### config.mk
export PLATFORM = ihp-sg13g2
export DESIGN_NAME = lp_printer
export DESIGN_NICKNAME = d
export VERILOG_FILES = /design/src/rtl/lp_printer.sv
export SDC_FILE = /design/constraint.sdc
export NUM_CORES = 2
export LEC_CHECK = 0
export ABC_AREA = 1
export BUFFER_PORTS_ARGS = -buffer_cell sg13g2_buf_1
export CAP_MARGIN = 20
export CORE_AREA = 18 18 815 420
export CTS_BUF_LIST = sg13g2_buf_8
export DETAILED_ROUTE_END_ITERATION = 10
export DIE_AREA = 0 0 833 438
export PLACE_DENSITY = 0.81
export SLEW_MARGIN = 20
export SYNTH_ARGS = -nofsm -noshare
export SYNTH_HDL_FRONTEND = slang
export SYNTH_SLANG_ARGS = --single-unit
### constraint.sdc
create_clock -name clk -period 8.05 [get_ports clk]
set_input_delay 0.4025 -clock clk [delete_from_list [all_inputs] [get_ports clk]]
set_output_delay 0.4025 -clock clk [all_outputs]
set_load 0.02 [all_outputs]
### src/rtl/lp_printer.sv
// LP20 line-printer responder: decodes characters and paper-motion commands,
// keeps the DAVFU and line counter, and streams printable bytes to a console sink.
module lp_printer #(
    parameter int DEFLEN = 66,
    parameter int MAXLEN = 143
) (
    input  logic       clk,
    input  logic       rst,
    input  logic [7:0] lpDATA,
    input  logic       lpPI,
    input  logic       lpSTROBE,
    output logic       lpDEMAND,
    output logic       lpVFURDY,
    output logic       lpVFUERR,
    output logic       lpTOF,
    output logic [7:0] outDATA,
    output logic       outVALID,
    input  logic       outREADY
);

    typedef enum logic [2:0] {
        ST_IDLE, ST_CHAR, ST_SLEW, ST_SKIP, ST_LDLO, ST_LDHI
    } state_t;

    localparam logic [7:0] LEN_DEF   = 8'(DEFLEN);
    localparam logic [7:0] LEN_MAX   = 8'(MAXLEN);
    localparam logic [7:0] CODE_STOP = 8'h6F;

    state_t      r_state;
    logic [7:0]  r_line;
    logic [7:0]  r_len;
    logic [7:0]  r_idx;
    logic [3:0]  r_cnt;
    logic [3:0]  r_chan;
    logic [5:0]  r_lo;
    logic        r_demand;
    logic        r_vfurdy;
    logic        r_vfuerr;
    logic        r_tof;
    logic [7:0]  r_out_data;
    logic        r_out_valid;
    logic [11:0] r_vfu [MAXLEN];

    logic        w_strobe;
    logic        w_xfer;
    logic [7:0]  w_line_nxt;
    logic [11:0] w_vfu_word;
    logic        w_hit;
    logic        w_vfu_we;

    // Byte that accompanies advancing paper from the given line: FF on wrap to top of form.
    function automatic logic [7:0] motion_byte(input logic [7:0] line, input logic [7:0] len);
        return (line >= len - 8'd1) ? 8'h0C : 8'h0A;
    endfunction

    assign w_strobe   = lpSTROBE & r_demand;
    assign w_xfer     = r_out_valid & outREADY;
    assign w_line_nxt = (r_line >= r_len - 8'd1) ? 8'd0 : r_line + 8'd1;
    assign w_vfu_word = r_vfu[w_line_nxt];
    assign w_hit      = w_vfu_word[r_chan];
    assign w_vfu_we   = (r_state == ST_LDHI) & w_strobe & (lpDATA != CODE_STOP);

    assign lpDEMAND = r_demand;
    assign lpVFURDY = r_vfurdy;
    assign lpVFUERR = r_vfuerr;
    assign lpTOF    = r_tof;
    assign outDATA  = r_out_data;
    assign outVALID = r_out_valid;

    // DAVFU storage: a full 12-channel line is written once its high half arrives.
    always_ff @(posedge clk) begin
        if (w_vfu_we) begin
            r_vfu[r_idx] <= {lpDATA[5:0], r_lo};
        end
    end

    // Control FSM with registered handshake, VFU status and paper-position outputs.
    always_ff @(posedge clk or negedge rst) begin
        if (!rst) begin
            r_state     <= ST_IDLE;
            r_line      <= 8'd0;
            r_len       <= LEN_DEF;
            r_idx       <= 8'd0;
            r_cnt       <= 4'd0;
            r_chan      <= 4'd0;
            r_lo        <= 6'd0;
            r_demand    <= 1'b0;
            r_vfurdy    <= 1'b0;
            r_vfuerr    <= 1'b0;
            r_tof       <= 1'b1;
            r_out_data  <= 8'd0;
            r_out_valid <= 1'b0;
        end else begin
            case (r_state)
                ST_IDLE: begin
                    r_demand <= 1'b1;
                    if (w_strobe) begin
                        if (!lpPI && (lpDATA == 8'hEC || lpDATA == 8'hEE)) begin
                            r_state  <= ST_LDLO;
                            r_idx    <= 8'd0;
                            r_vfurdy <= 1'b0;
                        end else if (!lpPI) begin
                            r_state     <= ST_CHAR;
                            r_out_data  <= lpDATA;
                            r_out_valid <= 1'b1;
                            r_demand    <= 1'b0;
                        end else if (!lpDATA[4]) begin
                            r_demand <= 1'b0;
                            if (lpDATA[3:0] != 4'd0) begin
                                r_state     <= ST_SLEW;
                                r_cnt       <= lpDATA[3:0];
                                r_out_data  <= motion_byte(r_line, r_len);
                                r_out_valid <= 1'b1;
                            end
                        end else begin
                            r_demand <= 1'b0;
                            // Channels 13-16 do not exist; skipping needs a loaded VFU.
                            if (lpDATA[3:0] >= 4'd12 || !r_vfurdy) begin
                                r_vfuerr <= 1'b1;
                            end else begin
                                r_state     <= ST_SKIP;
                                r_chan      <= lpDATA[3:0];
                                r_idx       <= 8'd0;
                                r_out_data  <= motion_byte(r_line, r_len);
                                r_out_valid <= 1'b1;
                            end
                        end
                    end
                end
                ST_CHAR: begin
                    if (w_xfer) begin
                        r_state     <= ST_IDLE;
                        r_out_valid <= 1'b0;
                        r_demand    <= 1'b1;
                    end
                end
                ST_SLEW: begin
                    if (w_xfer) begin
                        r_line <= w_line_nxt;
                        r_tof  <= (w_line_nxt == 8'd0);
                        r_cnt  <= r_cnt - 4'd1;
                        if (r_cnt == 4'd1) begin
                            r_state     <= ST_IDLE;
                            r_out_valid <= 1'b0;
                            r_demand    <= 1'b1;
                        end else begin
                            r_out_data <= motion_byte(w_line_nxt, r_len);
                        end
                    end
                end
                ST_SKIP: begin
                    if (w_xfer) begin
                        r_line <= w_line_nxt;
                        r_tof  <= (w_line_nxt == 8'd0);
                        r_idx  <= r_idx + 8'd1;
                        // A full form without a hit lands back on the start line, which never matches.
                        if (r_idx + 8'd1 == r_len) begin
                            r_vfuerr    <= 1'b1;
                            r_state     <= ST_IDLE;
                            r_out_valid <= 1'b0;
                            r_demand    <= 1'b1;
                        end else if (w_hit) begin
                            r_state     <= ST_IDLE;
                            r_out_valid <= 1'b0;
                            r_demand    <= 1'b1;
                        end else begin
                            r_out_data <= motion_byte(w_line_nxt, r_len);
                        end
                    end
                end
                ST_LDLO: begin
                    if (w_strobe) begin
                        if (lpDATA == CODE_STOP) begin
                            r_state <= ST_IDLE;
                            if (r_idx == 8'd0) begin
                                r_len    <= LEN_DEF;
                                r_vfuerr <= 1'b1;
                            end else begin
                                r_len    <= r_idx;
                                r_line   <= 8'd0;
                                r_tof    <= 1'b1;
                                r_vfurdy <= 1'b1;
                                r_vfuerr <= 1'b0;
                            end
                        end else begin
                            r_lo    <= lpDATA[5:0];
                            r_state <= ST_LDHI;
                        end
                    end
                end
                ST_LDHI: begin
                    if (w_strobe) begin
                        if (lpDATA == CODE_STOP || r_idx == LEN_MAX - 8'd1) begin
                            r_state  <= ST_IDLE;
                            r_len    <= LEN_DEF;
                            r_vfuerr <= 1'b1;
                        end else begin
                            r_idx   <= r_idx + 8'd1;
                            r_state <= ST_LDLO;
                        end
                    end
                end
                default: begin
                    r_state     <= ST_IDLE;
                    r_out_valid <= 1'b0;
                end
            endcase
        end
    end

endmodule
==> summary.txt <==
Synth
  • Dominant cells by area after synthesis: dfrbpq_1, o21ai_1, nand2_1, nand3_1, nand2b_1
  • Area leader, netlist: dfrbpq_1
  • Seq/Total Area, Yosys: a little over half
  • Seq cells post-synth: 1,770
  • Synth cell count leaders: nand2_1, o21ai_1, dfrbpq_1
  • Synth Flop Type: dfrbpq_1
  • Post-synth design cell area: between 150,000 and 200,000 um2
  • Top-count cell post-synth: nand2_1
  • Top-area cell type share of the netlist area: 52.74%
  • Avg Cell Area, Syn: roughly 16 um2
  • Syn. warnings: 1
  • Unique cell type count in the Yosys netlist: 36
  • Syn Inst Count: 10.52k

Detailed routing
  • Drt pass-1 iters: 5
  • Drt drc: 0
  • Via count: 79.91k
  • Final wirelength: about 420 mm
  • Vias/cell: 6.274
  • Final ANT Viol Nets: 0
  • WL/cell: about 33 um
  • Starting DRT DRC Count: between 5k and 6k

Clock network
  • Clk root buf: buf_8
  • Total CTS buffers: 263
  • Post-CTS setup buffer count: 0
  • Register clock-pin slew on the reported worst setup and hold paths: ~0.040 ns
  • Clock sink count: around 1.8k
  • Hold-fix buffers at CTS: 0
  • Post-CTS Resized: 0
  • CTS HTree Levels: 5
  • CTS tree: built
  • CTS max path bufs: 4
  • Worst skew pair latency: between 0.4 and 0.5 ns

Die
  • Die ar.: 364,900 um2
  • Chip width: roughly 830 um
  • Placeable Area: roughly 320,000 um2
  • Row count: 106
  • Die boundary height: roughly 440 um
  • IO Count: 26
  • TAP cells: 0
  • Starting density of the core: a little over 50%

Min path
  • Hold/Removal Path Class: input pin to register

Setup path
  • Worst path arrival time: 5.76 ns
  • Crit-path slowest cell: nand3_1
  • Critical path launch point type: register
  • Most used cell, CP: nand3_1
  • Slowest stage delay, CP: 0.33 ns
  • Critical Path RT: ~8.4 ns
  • Crit path max fanout: 8
  • Critical Path End Type: register
  • Type of the worst setup path: register to register

STA
  • Max-fanout violation count: 0
  • Measured slew at the worst slew-check pin: about 0.83 ns
  • Rel. slew slack: 66.75%
  • Fin. max-slew vios: 0
  • Final worst setup slack: between 2 and 3 ns
  • Final hold vios: 0
  • Tmin final: ~5.4 ns
  • Setup TNS: 0 ns
  • Tcrit/Tclk final: about two thirds
  • RSZ-0062 raised after global routing: false
  • Final Setup Violations: 0
  • Highest clock rate: roughly 0.18 GHz
  • Layout Skew: around 0.02 ns

Place
  • Gp weighted congestion: 0.5694
  • DP Wirelength: approximately 330 mm
  • Pre-CTS setup slack: between 2 and 3 ns
  • Dpl cell area: 172,800 um2
  • Port bufs: 25

Power
  • Register share of total power: ~70%
  • P per Cell Area: 93.88 nW/um2
  • Comb pwr share: 1.2%
  • Worst VDD drop: between 10 and 15 mV
  • Switching Fraction: ~15%
  • Clock network power share: 28.2%
  • Sw Pwr: ~2.5 mW
  • Int Power: ~14 mW
  • Pleak: between 9000 and 10,000 nW

Run
  • Maxcap violations: 0

GRT
  • Total grt overflow: 0
  • Initial antenna violation count: 0
  • Vias in the first global route: 79.66k
  • Largest net degree at the start of global routing: 9
  • GRT Total Usage: 14.31%
  • First-pass GRT wire length: 612.3 mm

Final layout
  • Area growth, synth to finish: 8.920%
  • Layout cell share with drive strength beyond 1: approximately 2.5%
  • Fill cells: between 15k and 20k
  • Multi-input logic area: ~62,000 um2
  • Cell area after layout: between 150,000 and 200,000 um2
  • Nets: 12.75k
  • FF+latch area: between 80,000 and 90,000 um2

Status
  • Outcome: finished clean
flip-flops by register name, indices dropped and copies added, names as in the netlist:
register / count
lpDEMAND: 1
r_state: 3
outDATA: 8
lpTOF: 1
r_chan: 4
r_lo: 6
r_idx: 8
lpVFURDY: 1
r_vfu: 1716
r_line: 8
outVALID: 1
lpVFUERR: 1
r_len: 8
r_cnt: 4
placed cells by master, fill, tap and decap left out, drive strengths merged:
cell,instances
nand3,883
buf,1605
o21ai,2125
nor2,446
nand2b,834
a21oi,484
dfrbpq,1770
and2,5
nor4,1
xor2,3
nand3b,56
a21o,6
nor3,25
nand2,2324
a22oi,39
a221oi,5
inv,340
nor2b,25
nand4,14
or2,2
xnor2,16
and3,1
antennanp,1
mux2,12
tiehi,1716
per-layer routing:
metal / vias up / wire (um) / global-route usage [%]
Metal5: - / 9832 / 0.9787
Metal4: 317 / 21060 / 0.4430
Metal3: 3570 / 227000 / 28.68
Metal2: 37440 / 164100 / 26.69
Metal1: 38580 / - / -
cells by family (layout without fill, tap and decap cells):
group / Yosys count / in the layout / share of synthesized area (%)
and+or+nand+nor: 4616 / 4616 / 22.65
muxes: 12 / 12 / 0.1324
xor gates and xnor gates: 19 / 19 / 0.1677
AOI/OAI and AO/OA: 2659 / 2659 / 14.76
buffers and inverters: 1439 / 1945 / 9.540
DFF: 1770 / 1770 / 52.74
other: 1 / 1717 / 0.004414
cell type report:
| type | count | share of cell area, % |
|---|---|---|
| diodes | 1 | 0.003040 |
| clock buffers | 265 | 3.491 |
| clock inverters | 1 | 0.01013 |
| inverters | 339 | 1.059 |
| multi-input cells | 7306 | 34.63 |
| flip-flops and latches | 1770 | 48.42 |
| tie cells | 1716 | 6.955 |
| repair buffers | 1340 | 5.435 |
power by group through the flow:
stage / Clock [mW] / Combinational [mW] / Sequential [mW]
3_3_place_gp: 0 / 0.170 / 12.0
3_5_place_dp: 0 / 0.171 / 12.0
5_1_grt: 4.97 / 0.218 / 11.9
4_1_cts: 4.66 / 0.171 / 11.9
6_report: 4.75 / 0.197 / 11.9
2_1_floorplan: 0 / 0.119 / 12.0
worst max-delay path, delay by kind of cell (launching register included):
| family | cells | cell delay (ns) |
|---|---|---|
| AND/OR/NAND/NOR | 26 | 3.36 |
| buffers and inverters | 7 | 1.49 |
| flip-flops | 1 | 0.31 |
| AO/OA/AOI/OAI | 2 | 0.11 |
stage by stage:
stage                     util, %  hold WS, ns  instances  power [mW]
final                       56.12       0.1930      12740       16.81
after global routing        56.12      0.06599      12740       17.05
after CTS                   56.12      0.06769      12740       16.70
after detailed placement    54.16       0.2786      12470       12.17
after global placement      54.16       0.2748      12470       12.17
after floorplan                 -       0.2655      12230       12.12
path summary, 6_finish.rpt:
kind                                    start             to  slack (ns)  depth (start not counted)
worst max-delay path                 r_len[0]     r_state[1]        2.63                         35
worst min-delay path                lpDATA[2]        r_lo[2]        0.19                          3
worst max register to register       r_len[0]     r_state[1]        2.63                         35
worst min register to register  r_vfu[130][3]  r_vfu[130][3]        0.28                          2
max in group asynchronous                 rst        r_lo[1]        6.61                          5
min in group asynchronous                 rst      r_chan[2]        0.37                          1
Note: power is estimated with default switching activity, not from simulation.
